$ cat src/rtl/s_fold_pkg.sv
// s_fold_pkg: shared widths, beat indices and output-slot states for the XOR fold front end
package s_fold_pkg;
    localparam int HALF_W = 16;
    localparam int WORD_W = 2 * HALF_W;
    localparam logic [1:0] BEAT_ALO = 2'd0;
    localparam logic [1:0] BEAT_AHI = 2'd1;
    localparam logic [1:0] BEAT_BLO = 2'd2;
    localparam logic [1:0] BEAT_BHI = 2'd3;
    typedef enum logic {EMPTY, FULL} slot_state_e;
endpackage

$ cat src/rtl/s_pair_slot.sv
// s_pair_slot: registered valid/ready holding slot for an a/b word pair plus delivered-pair counter
module s_pair_slot
    import s_fold_pkg::*;
#(
    parameter int W = WORD_W
) (
    input  logic         clk,
    input  logic         rst,
    input  logic         load,
    input  logic [W-1:0] load_a,
    input  logic [W-1:0] load_b,
    input  logic         out_ready,
    output logic [W-1:0] a,
    output logic [W-1:0] b,
    output logic         out_valid,
    output logic [7:0]   pair_cnt
);
    slot_state_e state_q, state_d;
    logic [W-1:0] a_q, a_d, b_q, b_d;
    logic [7:0] cnt_q, cnt_d;
    logic hs;

    // a completion arriving in the same cycle as a drain wins and keeps the slot full
    always_comb begin
        hs = (state_q == FULL) && out_ready;
        state_d = load ? FULL : hs ? EMPTY : state_q;
        a_d = load ? load_a : a_q;
        b_d = load ? load_b : b_q;
        cnt_d = hs ? cnt_q + 8'd1 : cnt_q;
    end

    always_ff @(posedge clk or posedge rst) begin
        if (rst) begin
            state_q <= EMPTY;
            a_q <= '0;
            b_q <= '0;
            cnt_q <= '0;
        end else begin
            state_q <= state_d;
            a_q <= a_d;
            b_q <= b_d;
            cnt_q <= cnt_d;
        end
    end

    assign a = a_q;
    assign b = b_q;
    assign out_valid = (state_q == FULL);
    assign pair_cnt = cnt_q;
endmodule

$ cat src/rtl/s_pair_loader.sv
// s_pair_loader: gathers four half-word beats into an a/b word pair and hands it to an output slot
module s_pair_loader #(
    parameter int HALF_W    = s_fold_pkg::HALF_W,
    parameter bit LSB_FIRST = 1'b1
) (
    input  logic                clk,
    input  logic                rst,
    input  logic [HALF_W-1:0]   in_data,
    input  logic                in_valid,
    input  logic                in_sof,
    output logic                in_ready,
    output logic [2*HALF_W-1:0] a,
    output logic [2*HALF_W-1:0] b,
    output logic                out_valid,
    input  logic                out_ready,
    output logic                sync_err,
    output logic [7:0]          pair_cnt
);
    import s_fold_pkg::*;
    localparam int WW = 2 * HALF_W;

    logic rdy_q, rdy_d, err_q, err_d, acc, sof_err, hi, load, out_valid_w;
    logic [1:0] cnt_q, cnt_d, idx;
    logic [WW-1:0] asm_a_q, asm_a_d, asm_b_q, asm_b_d, base_a, base_b;

    // an sof beat mid-pair drops the partial pair and restarts at beat 0
    always_comb begin
        rdy_d = 1'b1;
        in_ready = rdy_q && (cnt_q != BEAT_BHI || !out_valid_w || out_ready);
        acc = in_valid && in_ready;
        sof_err = acc && in_sof && cnt_q != BEAT_ALO;
        idx = (acc && in_sof) ? BEAT_ALO : cnt_q;
        hi = idx[0] ~^ LSB_FIRST;
        base_a = sof_err ? '0 : asm_a_q;
        base_b = sof_err ? '0 : asm_b_q;
        asm_a_d = (acc && !idx[1]) ? (hi ? {in_data, base_a[HALF_W-1:0]} : {base_a[WW-1:HALF_W], in_data}) : base_a;
        asm_b_d = (acc && idx[1]) ? (hi ? {in_data, base_b[HALF_W-1:0]} : {base_b[WW-1:HALF_W], in_data}) : base_b;
        load = acc && idx == BEAT_BHI;
        cnt_d = acc ? idx + 2'd1 : cnt_q;
        err_d = err_q || sof_err;
    end

    always_ff @(posedge clk or posedge rst) begin
        if (rst) begin
            rdy_q <= 1'b0;
            err_q <= 1'b0;
            cnt_q <= '0;
            asm_a_q <= '0;
            asm_b_q <= '0;
        end else begin
            rdy_q <= rdy_d;
            err_q <= err_d;
            cnt_q <= cnt_d;
            asm_a_q <= asm_a_d;
            asm_b_q <= asm_b_d;
        end
    end

    s_pair_slot #(.W(WW)) u_slot (
        .clk       (clk),
        .rst       (rst),
        .load      (load),
        .load_a    (asm_a_d),
        .load_b    (asm_b_d),
        .out_ready (out_ready),
        .a         (a),
        .b         (b),
        .out_valid (out_valid_w),
        .pair_cnt  (pair_cnt)
    );

    assign out_valid = out_valid_w;
    assign sync_err = err_q;
endmodule

$ cat config.mk
export PLATFORM = ihp-sg13g2
export DESIGN_NAME = s_pair_loader
export DESIGN_NICKNAME = d
export VERILOG_FILES = /design/src/rtl/s_fold_pkg.sv /design/src/rtl/s_pair_slot.sv /design/src/rtl/s_pair_loader.sv
export SDC_FILE = /design/constraint.sdc
export NUM_CORES = 1
export LEC_CHECK = 0
export BUFFER_PORTS_ARGS = -buffer_cell sg13g2_buf_2
export CAP_MARGIN = 20
export CORE_MARGIN = 35
export CORE_UTILIZATION = 40
export CTS_BUF_LIST = sg13g2_buf_2 sg13g2_buf_4 sg13g2_buf_8
export DETAILED_ROUTE_END_ITERATION = 8
export GPL_ROUTABILITY_DRIVEN = 1
export PLACE_DENSITY = 0.58
export SLEW_MARGIN = 30
export SYNTH_ARGS = -nofsm -noshare
export SYNTH_HDL_FRONTEND = slang
export SYNTH_SLANG_ARGS = --single-unit
$ cat constraint.sdc
create_clock -name clk -period 3.2 [get_ports clk]
set_input_delay 0.64 -clock clk [delete_from_list [all_inputs] [get_ports clk]]
set_output_delay 0.64 -clock clk [all_outputs]
set_load 0.005 [all_outputs]
Word level (Yosys, flattened, before mapping)
Cells that the tools add are included.
{"block": "totals", "register_bits": 141, "in_bits": 21, "elab_cells": 37, "out_inout_bits": 75}
{"block": "op_classes", "addsub": 2, "n_mux": 9, "reduce_logical": 15, "n_eq_ne": 2}
{"cell": "32-bit 2-to-1 mux", "n": 6}
{"cell": "8-bit by 1-bit adder with 8-bit output (second input constant)", "n": 1}
{"cell": "1-bit logical AND", "n": 8}
{"cell": "2-bit nonzero test", "n": 2}
{"cell": "1-bit logical OR", "n": 3}
{"cell": "2-bit by 1-bit adder with 2-bit output (second input constant)", "n": 1}
{"cell": "2-bit equality test (second input constant)", "n": 1}
{"cell": "1-bit zero test", "n": 2}
{"cell": "1-bit 2-to-1 mux", "n": 2}
{"cell": "2-bit 2-to-1 mux", "n": 1}
{"cell": "2-bit inequality test (second input constant)", "n": 1}

Longest topological paths before layout
Gate-level depths: netlist of the first run.
{"block": "logic_depth", "ltp_word": 10, "ltp_mapped": 8, "mapped_depth_nobuf": 4}

Modules after synthesis
From an unflattened synthesis of the first run, not the netlist that was laid out.
{"block": "unflattened", "hier_cells": 435, "hier_area_um2": 10523.5}
{"mod": "s_pair_loader", "seq_area_each_um2": 3331.2, "instances": 1, "area_per_inst_um2": 5479.5, "cells_each": 268}
{"mod": "s_pair_slot", "seq_area_each_um2": 3576.2, "instances": 1, "area_per_inst_um2": 5044.0, "cells_each": 167}

Least setup slack after synthesis of the first run
Ideal clock, no wire load.
{"block": "synth_timing", "path_type": "input port to output port", "from": "input out_ready", "to": "output in_ready", "cell_stages": 3, "arrival_ns": 0.870, "t_required_ns": 2.560, "path_buffers": 0, "setup_slack_ns": 1.690, "cell_sequence": "nand2b_1 o21ai_1 inv_1"}
{"block": "synth_between", "elab_chain_cells": 2}
{"element": "start, declared", "line_no": "s_pair_loader.sv:15", "text": "input logic out_ready,"}
{"element": "1-bit logical OR", "line_no": "s_pair_loader.sv:29", "text": "in_ready = rdy_q && (cnt_q != BEAT_BHI || !out_valid_w || out_ready);"}
{"element": "1-bit logical AND", "line_no": "s_pair_loader.sv:29"}
{"element": "end, declared", "line_no": "s_pair_loader.sv:11", "text": "output logic in_ready,"}
Every way passes these cells.

Worst setup path after layout of the first run
{"block": "layout_timing", "from": "input in_valid", "to": "register u_slot.a_q[7], in the netlist u_slot.a[7]"}
{"block": "layout_between", "elab_chain_cells": 6, "elab_cells_between_ends": 11, "cone_classes": "eq/ne: 1; mux: 4; reduce/logical: 6"}
{"element": "start, declared", "line_no": "s_pair_loader.sv:9", "text": "input logic in_valid,"}
{"element": "1-bit logical AND *", "line_no": "s_pair_loader.sv:30", "text": "acc = in_valid && in_ready;"}
{"element": "1-bit logical AND", "line_no": "s_pair_loader.sv:31, s_pair_loader.sv:32"}
{"element": "1-bit logical AND / 2-bit 2-to-1 mux (equally long branches)", "line_no": "s_pair_loader.sv:31, s_pair_loader.sv:32"}
{"element": "32-bit 2-to-1 mux / 1-bit zero test (equally long branches)", "line_no": "s_pair_loader.sv:34, s_pair_loader.sv:36"}
{"element": "32-bit 2-to-1 mux / 1-bit logical AND (equally long branches)", "line_no": "s_pair_loader.sv:36", "text": "asm_a_d = (acc && !idx[1]) ? (hi ? {in_data, base_a[HALF_W-1:0]} : {base_a[WW-1:HALF_W], in_data}) : base_a;"}
{"element": "32-bit 2-to-1 mux", "line_no": "s_pair_loader.sv:36"}
{"element": "end signal, assigned", "line_no": "s_pair_slot.sv:35", "text": "a_q <= '0;"}
{"element": "end signal, assigned", "line_no": "s_pair_slot.sv:40", "text": "a_q <= a_d;"}
{"element": "end, declared", "line_no": "s_pair_slot.sv:19", "text": "logic [W-1:0] a_q, a_d, b_q, b_d;"}
Every way passes the cells marked *; elsewhere a longest branch is shown, timed or not.
A chain may end at the register's enable or synchronous reset.

==> reports/qor.txt, run 1 <==
Status = finished, violations left
Failing checks = max-fanout violations
Final WL = 18100 µm
GR Layer Usage Metal3 = 0.0804
Synth top area share = 0.653
Layout fillers = 1251
Worst slew margin relative to its limit = 0.866
Clk slew on worst S/H paths = 20 ps
Syn nets = 394
Top cell by count, worst path = buf_1
CP peak stage delay = 270 ps
# placed instances = 488
Slowest cell on crit path = buf_1
Crit-path max FO = 8
Ant diodes = 0
Via count = 3193
Skew-Pair Late Insertion Delay = 300 ps
Detail Route Antenna Nets = 0
Kind of critical path = input pin to flop
Area growth syn-to-layout = 19.0%
CP delay by family, top = buffers and inverters
Worst Setup Start Kind = input pin
Max-slew violations = 0
Die H = 223 µm
Metal2 Use GR = 0.120
Mapped Cells = 373
Crit. End Element = flop
Initial DRC count = 150
Initial antenna violation count = 0
Number of endpoints failing setup at the final stage = 0
Hold_buf cts = 0
Register bit total from synthesis = 125
CTS Root Buffer Type = buf_8
Core ar. = 22600 µm²
Post-synth cell types = 28
Mapped cell area = 9380 µm²
CTS tree = built
Cts bufs inserted = 49
Synth area leaders = dfrbpq_1 (65%), mux2_1 (15%), nand2_1 (5.4%)
Die width = 223 µm
GRT Max-Usage Layer = Metal2
CTS H-tree depth = 5
Clock skew = 5.84 ps
Power Density = 457 nW/µm²
Cell taking the most area after synthesis = dfrbpq_1
WP data arrival = 1990 ps
Gr ovfl total = 0
Max-fanout violation count = 1
Final hold vios = 0
FMAX = 552 MHz
Clock buffer depth = 3
Io pins = 96
Tapcells = 0
Max cap viols = 0
DRC = 0
Post-CTS Setup Repair Bufs = 0
Placement row count = 39
Starting Density = 0.416
Crit path cell chain = buf_2 > and2_1 > o21ai_1 > nor2_2 > buf_1 > buf_1 > mux2_1
DR WL/cell = 33.5 µm
First-pass GRT wire length = 26400 µm
Synth Area per Inst = 25.2 µm²
Hold WC Path Type = flop to flop
DP HPWL = 13900 µm
Final worst-path cycle share = 0.566
Non-Filler Instances = 540
Least-Margin Pin Slew = 337 ps
Largest net degree at the start of global routing = 17
Most frequent cells in the layout = dfrbpq_1 (125), buf_2 (96), mux2_1 (80)
Vias in the first global route = 3529
First drt pass iteration count = 4
Port-buffer cells = 95
Commonest non-fill, non-tap cell in the layout = dfrbpq_1
RSZ-0062 raised after global routing = false
Layout cell share with drive strength beyond 1 = 0.280
Clock sink count = 125
Buf+Inv Stages, Crit Path = 3
Synth warn = 1
Via density = 5.91
Die area = 49800 µm²
Final RePlAce weighted congestion = 0.520
Post-layout nets = 560
Final TNS setup = 0 ps
P_leak = 792 nW
Grt Metal4 use = 0
Final critical-path required period = 1810 ps
Gr usage total = 0.0491
Worst VDD drop = 3.33 mV
Sequential area share after synthesis = 0.653
Post-CTS sizing = 0
CP Data Required Time = 3380 ps
[sequential cells by signal, summed over array words and instances (netlist names)]
| register | cells |
|---|---|
| asm_a_q | 32 |
| u_slot.a | 32 |
| u_slot.b | 32 |
| asm_b_q | 16 |
| u_slot.pair_cnt | 8 |
| cnt_q | 2 |
| rdy_q | 1 |
| sync_err | 1 |
| u_slot.out_valid | 1 |
[layer usage]
layer	wire length, µm	vias to the layer above
Metal1	-	1704
Metal2	9860	1469
Metal5	0	-
Metal3	8180	20
Metal4	52	0
[worst register-to-register path: stages (launching register included)]
cell and delay (ps):
dfrbpq_1 260, nand2_2 90, o21ai_1 300, nor2_2 230, buf_1 220, buf_1 220, mux2_1 170
[synth_stat cells, drive strengths merged]
cell and instances:
o21ai 37, and2 1, dfrbpq 125, nand2b 1, or2 2, xnor2 6
nand2 72, xor2 2, nand3b 1, nor2 6, tiehi 1, inv 5
nor2b 2, and3 1, nor3 1, mux2 80, nand4 2, nor4 1
a21oi 1, nand3 3, buf 23
[power by group]
part	switching (mW)	internal, mW
clock network	0.515	1.12
registers	0.156	2.73
logic	0.234	0.353
total	0.905	4.20
[through the flow]
| step | power [mW] | hold WS (ps) | cell area [µm²] | setup WS [ps] | util |
|---|---|---|---|---|---|
| after detailed placement | 3.52 | 274 | 9990 | 1060 | 0.443 |
| after CTS | 5.16 | 284 | 11200 | 1380 | 0.495 |
| after floorplan | 3.19 | 268 | 9380 | 213 | - |
| final | 5.11 | 275 | 11200 | 1390 | 0.495 |
| after global routing | 5.32 | 294 | 11200 | 1290 | 0.495 |
| after global placement | 3.51 | 280 | 9990 | 1090 | 0.443 |
[area by class of cell]
cell class	instances	area (µm²)	area share
sequential	125	6120	0.548
tie	1	7.26	0.000650
inverter	5	27.2	0.00244
multi-input combinational	219	2660	0.238
timing repair buffer	138	1180	0.105
clock inverter	3	16.3	0.00146
clock buffer	49	1160	0.104
[kinds of logic after synthesis]
family | count (synthesis) | synth area share
DFF | 125 | 0.653
and+or+nand+nor | 93 | 0.0797
muxes | 80 | 0.155
AOI/OAI and AO/OA | 38 | 0.0367
buffers and inverters | 28 | 0.0632
xor gates and xnor gates | 8 | 0.0124
other | 1 | 0.000773
[path summary, 6_finish.rpt]
kind / startpoint / endpoint / slack, ps / cells after the start
setup / recovery: in_valid / u_slot.a[7] / 1390 / 7
hold / removal: u_slot.pair_cnt[7] / u_slot.pair_cnt[7] / 280 / 1
setup reg to reg: cnt_q[1] / u_slot.a[7] / 1590 / 6
hold reg to reg: u_slot.pair_cnt[7] / u_slot.pair_cnt[7] / 280 / 1
max in group asynchronous: rst / u_slot.a[7] / 1730 / 5
min in group asynchronous: rst / u_slot.a[13] / 680 / 2
No activity file was read; power rests on OpenSTA's default activity.
==> run 2, diff against run 1 <==
==> constraint.sdc (replaced) <==
create_clock -name clk -period 1.7 [get_ports clk]
set_input_delay 0.34 -clock clk [delete_from_list [all_inputs] [get_ports clk]]
set_output_delay 0.34 -clock clk [all_outputs]
set_load 0.005 [all_outputs]
==> run 2 against run 1 <==
  * The run still ends with max-fanout violations unresolved
  * Sequential share of layout area fell by 0.39 points
  * Die area did not move
  * First-iteration DRC count fell by 47%
  * Critical path type is now flop to flop
  * Critical endpoint is now u_slot.b[9]
  * Largest power group unchanged
  * Highest routed layer unchanged
==> reports/qor.txt, run 2 (synthesis results as in run 1) <==
Hold WC Path Type = input pin to flop
Die H = 223 µm (unchanged)
Final worst-path cycle share = 0.769
DRC = 0 (unchanged)
P_leak = 788 nW (-0.60%)
Buf+Inv Stages, Crit Path = 2 (-1)
Clock buffer depth = 3 (unchanged)
CP peak stage delay = 240 ps (-30 ps)
Worst slew margin relative to its limit = 0.870 (+0.00454)
Final TNS setup = 0 ps (unchanged)
Gr usage total = 0.0497 (+0.000644)
Tapcells = 0 (unchanged)
Least-Margin Pin Slew = 326 ps (-11.4 ps)
Power Density = 855 nW/µm² (+87%)
Crit path cell chain = nor2b_2 > nand2_2 > nor2_2 > buf_2 > buf_1 > mux2_1
Post-layout nets = 569 (+1.6%)
Port-buffer cells = 95 (unchanged)
RSZ-0062 raised after global routing = false
Area growth syn-to-layout = 19.8%
Post-DP Area = 10100 µm² (+0.80%)
Io pins = 96 (unchanged)
Starting Density = 0.416 (unchanged)
Final critical-path required period = 1310 ps
Final worst setup slack = 393 ps (-996 ps)
Detail Route Antenna Nets = 0 (unchanged)
Largest net degree at the start of global routing = 17 (unchanged)
Metal4 routed WL = 98 µm (+88%)
Max-slew violations = 0 (unchanged)
FMAX = 765 MHz
Skew-Pair Late Insertion Delay = 300 ps (about the same)
Post-CTS sizing = 0 (unchanged)
Placement row count = 39 (unchanged)
Layout cell share with drive strength beyond 1 = 0.290 (+0.00999)
Final hold vios = 0 (unchanged)
CP delay by family, top = buffers and inverters
Layout fillers = 1240 (-0.88%)
Crit-path max FO = 8 (unchanged)
Commonest non-fill, non-tap cell in the layout = dfrbpq_1
Max cap viols = 0 (unchanged)
Kind of critical path = flop to flop
First drt pass iteration count = 4 (unchanged)
Number of endpoints failing setup at the final stage = 0 (unchanged)
Final RePlAce weighted congestion = 0.520 (about the same)
CTS tree = built
Non-Filler Instances = 549 (+1.7%)
Die width = 223 µm (unchanged)
DP HPWL = 14300 µm (+2.8%)
Post-CTS Setup Repair Bufs = 0 (unchanged)
Slowest cell on crit path = dfrbpq_1
Cts bufs inserted = 49 (unchanged)
Initial antenna violation count = 0 (unchanged)
Worst hold margin = 223 ps (-51.7 ps)
Via count = 3190 (-0.094%)
CTS H-tree depth = 5 (unchanged)
Status = finished, violations left
Final WL = 18300 µm (+1.4%)
Initial DRC count = 80 (-47%)
Failing checks = max-fanout violations
Max-fanout violation count = 1 (unchanged)
Finished Cell Area = 11200 µm² (+0.72%)
CP Data Required Time = 1880 ps (-1500 ps)
WL Metal3 = 8380 µm (+2.4%)
Worst Setup Start Kind = flop
CTS Root Buffer Type = buf_8
Clock skew = 9.34 ps (+3.49 ps)
Gr ovfl total = 0 (unchanged)
Core ar. = 22600 µm² (unchanged)
Die area = 49800 µm² (unchanged)
Vias in the first global route = 3596 (+1.9%)
Clk slew on worst S/H paths = 20 ps (about the same)
Worst VDD drop = 8.96 mV (+170%)
Via density = 5.81 (-1.7%)
First-pass GRT wire length = 26700 µm (+1.3%)
Most frequent cells in the layout = dfrbpq_1 (125), buf_2 (103), mux2_1 (80)
Crit. End Element = flop
Clock sink count = 125 (unchanged)
Ant diodes = 0 (unchanged)
Hold_buf cts = 0 (unchanged)
WP data arrival = 1490 ps (-500 ps)
Routed length on Metal2 = 9870 µm (about the same)
DR WL/cell = 33.4 µm (-0.25%)
# placed instances = 497 (+1.8%)
Place WS = 219 ps (-840 ps)
[run 2: path summary, 6_finish.rpt]
| check | start | end | slack, ps | cells past startpoint |
|---|---|---|---|---|
| setup reg to reg | cnt_q[0] | u_slot.b[9] | 390 | 6 |
| max in group asynchronous | rst | u_slot.a[25] | 840 | 4 |
| hold / removal | in_data[13] | asm_a_q[29] | 220 | 3 |
| min in group asynchronous | rst | u_slot.a[15] | 480 | 3 |
| setup / recovery | cnt_q[0] | u_slot.b[9] | 390 | 6 |
| hold reg to reg | u_slot.pair_cnt[7] | u_slot.pair_cnt[7] | 270 | 1 |
[run 2: through the flow]
step | power, mW | utilization
6_report | 9.62 | 0.498
5_1_grt | 10.0 | 0.498
4_1_cts | 9.73 | 0.498
3_5_place_dp | 6.65 | 0.446
3_3_place_gp | 6.62 | 0.446
2_1_floorplan | 5.99 | -
[run 2: cell type report]
type	count	area (µm²)	share of cell area
flip-flops and latches	125	6120	0.545
clock inverters	3	16.3	0.00145
clock buffers	49	1160	0.103
multi-input cells	219	2660	0.237
repair buffers	147	1250	0.111
tie cells	1	7.26	0.000645
inverters	5	29.0	0.00258
[run 2: power by group]
group          internal (mW)  switching (mW)
clock                   2.11           0.967
combinational          0.670           0.444
sequential              5.13           0.298
total                   7.91            1.71
[run 2: layer usage]
| layer | part of all wire | GRT usage | up-vias |
|---|---|---|---|
| Metal3 | 0.46 | 0.0828 | 19 |
| Metal2 | 0.54 | 0.120 | 1455 |
| Metal1 | - | - | 1716 |
| Metal4 | 0.0053 | 0 | 0 |
| Metal5 | 0 | 0 | - |
[run 2: tightest hold or removal path: cells and delay by family]
kind            cells  cell delay (ps)
compound gates      1               40
buf+inv             1               80
simple gates        1               40
==> run 3, diff against run 2 <==
==> constraint.sdc (replaced) <==
create_clock -name clk -period 1.3 [get_ports clk]
set_input_delay 0.26 -clock clk [delete_from_list [all_inputs] [get_ports clk]]
set_output_delay 0.26 -clock clk [all_outputs]
set_load 0.005 [all_outputs]
==> run 3 against run 2 <==
  * The run still ends with max-fanout violations unresolved
  * Die area stayed put
  * Highest routed layer unchanged
  * Cell area is 1.6% higher
  * Clock power grew 30%
  * Critical endpoint is now asm_b_q[10]
  * Register-to-register slack worse by 280 ps
  * Count of clock-buffer cells in the layout did not move
==> reports/qor.txt, run 3 (synthesis results as in run 1) <==
Clk slew on worst S/H paths = 20 ps (about the same)
First-pass GRT wire length = 26700 µm (-0.13%)
P_int = 10.4 mW (+31%)
P_leak = 784 nW (-0.42%)
Power Density = 1100 nW/µm² (+29%)
Detail Route Antenna Nets = 0 (unchanged)
Worst Setup Start Kind = flop
Part of the power in registers = 0.563 (-0.002)
Hold path startpoint = in_data[15]
DRC = 0 (unchanged)
CP peak stage delay = 240 ps (about the same)
Vias in the first global route = 3572 (-0.67%)
Crit-path max FO = 8 (unchanged)
R2R Path Start = u_slot.out_valid
Finished Cell Area = 11400 µm² (+1.6%)
Cts bufs inserted = 49 (unchanged)
Number of endpoints failing setup at the final stage = 0 (unchanged)
Clock sink count = 125 (unchanged)
Sequential cell area = 6120 µm² (unchanged)
WP data arrival = 1350 ps (-140 ps)
Gate power share = 0.119 (+0.003)
Starting Density = 0.416 (unchanged)
Io pins = 96 (unchanged)
Gr ovfl total = 0 (unchanged)
Die H = 223 µm (unchanged)
Commonest non-fill, non-tap cell in the layout = dfrbpq_1
Largest net degree at the start of global routing = 17 (unchanged)
Max-slew violations = 0 (unchanged)
Clock buffer depth = 3 (unchanged)
DR WL/cell = 32.7 µm (-2.3%)
CP delay by family, top = buffers and inverters
Max cap viols = 0 (unchanged)
First drt pass iteration count = 4 (unchanged)
Initial antenna violation count = 0 (unchanged)
Most frequent cells in the layout = dfrbpq_1 (125), buf_2 (110), mux2_1 (80)
Post-DP Area = 10200 µm² (+1.6%)
Via density = 5.79 (-0.31%)
Metal4 routed WL = 279 µm (+180%)
Placement row count = 39 (unchanged)
Final hold vios = 0 (unchanged)
Ant diodes = 0 (unchanged)
Gr usage total = 0.0493 (-0.000410)
Crit. End Element = flop
Skew-Pair Late Insertion Delay = 300 ps (about the same)
Final TNS setup = 0 ps (unchanged)
FMAX = 842 MHz (+10%)
Initial DRC count = 143 (+79%)
Post-layout nets = 579 (+1.8%)
CTS Root Buffer Type = buf_8
Kind of critical path = flop to flop
RSZ-0062 raised after global routing = false
WL Metal3 = 8330 µm (-0.58%)
Slowest cell on crit path = nor3_2
CP Data Required Time = 1460 ps (-420 ps)
Switch share = 0.176 (-0.00180)
Via count = 3238 (+1.5%)
Max-fanout violation count = 1 (unchanged)
Footprint of the multi-input gates = 2660 µm² (unchanged)
DP HPWL = 14200 µm (-0.44%)
Failing checks = max-fanout violations
Tapcells = 0 (unchanged)
Least-Margin Pin Slew = 268 ps (-58.0 ps)
CTS H-tree depth = 5 (unchanged)
Buf+Inv Stages, Crit Path = 2 (unchanged)
Final RePlAce weighted congestion = 0.518 (-0.35%)
Top cell by count, worst path = o21ai_1
Worst VDD drop = 12.1 mV (+35%)
Routed length on Metal2 = 9650 µm (-2.2%)
Worst slew margin relative to its limit = 0.893 (+0.0231)
Final WL = 18300 µm (-0.49%)
Hold WC Path Type = input pin to flop
Port-buffer cells = 95 (unchanged)
Layout cell share with drive strength beyond 1 = 0.315 (+0.0252)
Clk pwr share = 0.318 (-0.002)
Critical path launch point = u_slot.out_valid
Area growth syn-to-layout = 21.8%
Reg2reg setup slack = 110 ps (-280 ps)
Final worst-path cycle share = 0.914 (+0.145)
Crit path cell chain = nand2b_1 > o21ai_1 > buf_2 > nor3_2 > buf_1 > o21ai_1
Net load switching power = 2.21 mW (+29%)
Die width = 223 µm (unchanged)
CTS tree = built
Core ar. = 22600 µm² (unchanged)
Status = finished, violations left
Hold_buf cts = 0 (unchanged)
Clock skew = 4.08 ps (-5.26 ps)
Layout fillers = 1225 (-1.2%)
Final critical-path required period = 1190 ps (-119 ps)
Die area = 49800 µm² (unchanged)
## run 3: changes by cell type in the layout (fill, tap and decap cells not counted)
cell,before,now
inv_2,1,0
inv_4,0,1
buf_8,49,52
buf_4,0,6
and3_2,0,1
buf_1,44,38
and3_1,1,0
buf_2,103,110
## run 3: metrics by stage
stage	std cells	util	worst slack (ps)	power [mW]	hold WS, ps
after floorplan	373	-	216	7.82	268
after global placement	505	0.453	12.5	8.69	274
after detailed placement	505	0.453	-21.3	8.71	272
after CTS	557	0.505	78.5	12.7	139
after global routing	559	0.506	12.1	13.1	133
final	559	0.506	112	12.6	151
## run 3: timing repair
action / CTS / global route
gates resized for setup: 0 / 1
setup endpoints to repair: 0 / 1
setup buffers: 0 / 2
## run 3: power groups by stage
stage | Clock [mW] | Combinational, mW | Sequential (mW)
global route | 4.22 | 1.71 | 7.19
floorplan | 0 | 0.776 | 7.04
global placement | 0 | 1.56 | 7.13
detailed placement | 0 | 1.57 | 7.14
CTS | 4.04 | 1.58 | 7.12
finish | 3.99 | 1.50 | 7.09
## run 3: final timing paths
kind,to,cells past startpoint
max in group asynchronous,u_slot.pair_cnt[5],4
worst max-delay path,asm_b_q[10],6
min in group asynchronous,asm_b_q[13],3
worst max register to register,asm_b_q[10],6
worst min register to register,u_slot.pair_cnt[7],1
worst min-delay path,asm_b_q[15],3
## run 3: routing by layer
layer,global-route usage,part of all wire,up-vias
Metal1,-,-,1741
Metal2,0.118,0.53,1468
Metal3,0.0815,0.46,29
Metal4,0.00167,0.015,0
Metal5,0,0,-
## run 3: worst min-delay path, cell delays in order
cell	delay (ps)
buf_2	80
nand2_1	40
o21ai_1	40
## run 3: final cells by class
| class | count | area share |
|---|---|---|
| clock buffers | 49 | 0.101 |
| inverters | 5 | 0.00286 |
| flip-flops and latches | 125 | 0.536 |
| multi-input cells | 219 | 0.233 |
| tie cells | 1 | 0.000635 |
| clock inverters | 3 | 0.00143 |
| repair buffers | 157 | 0.125 |
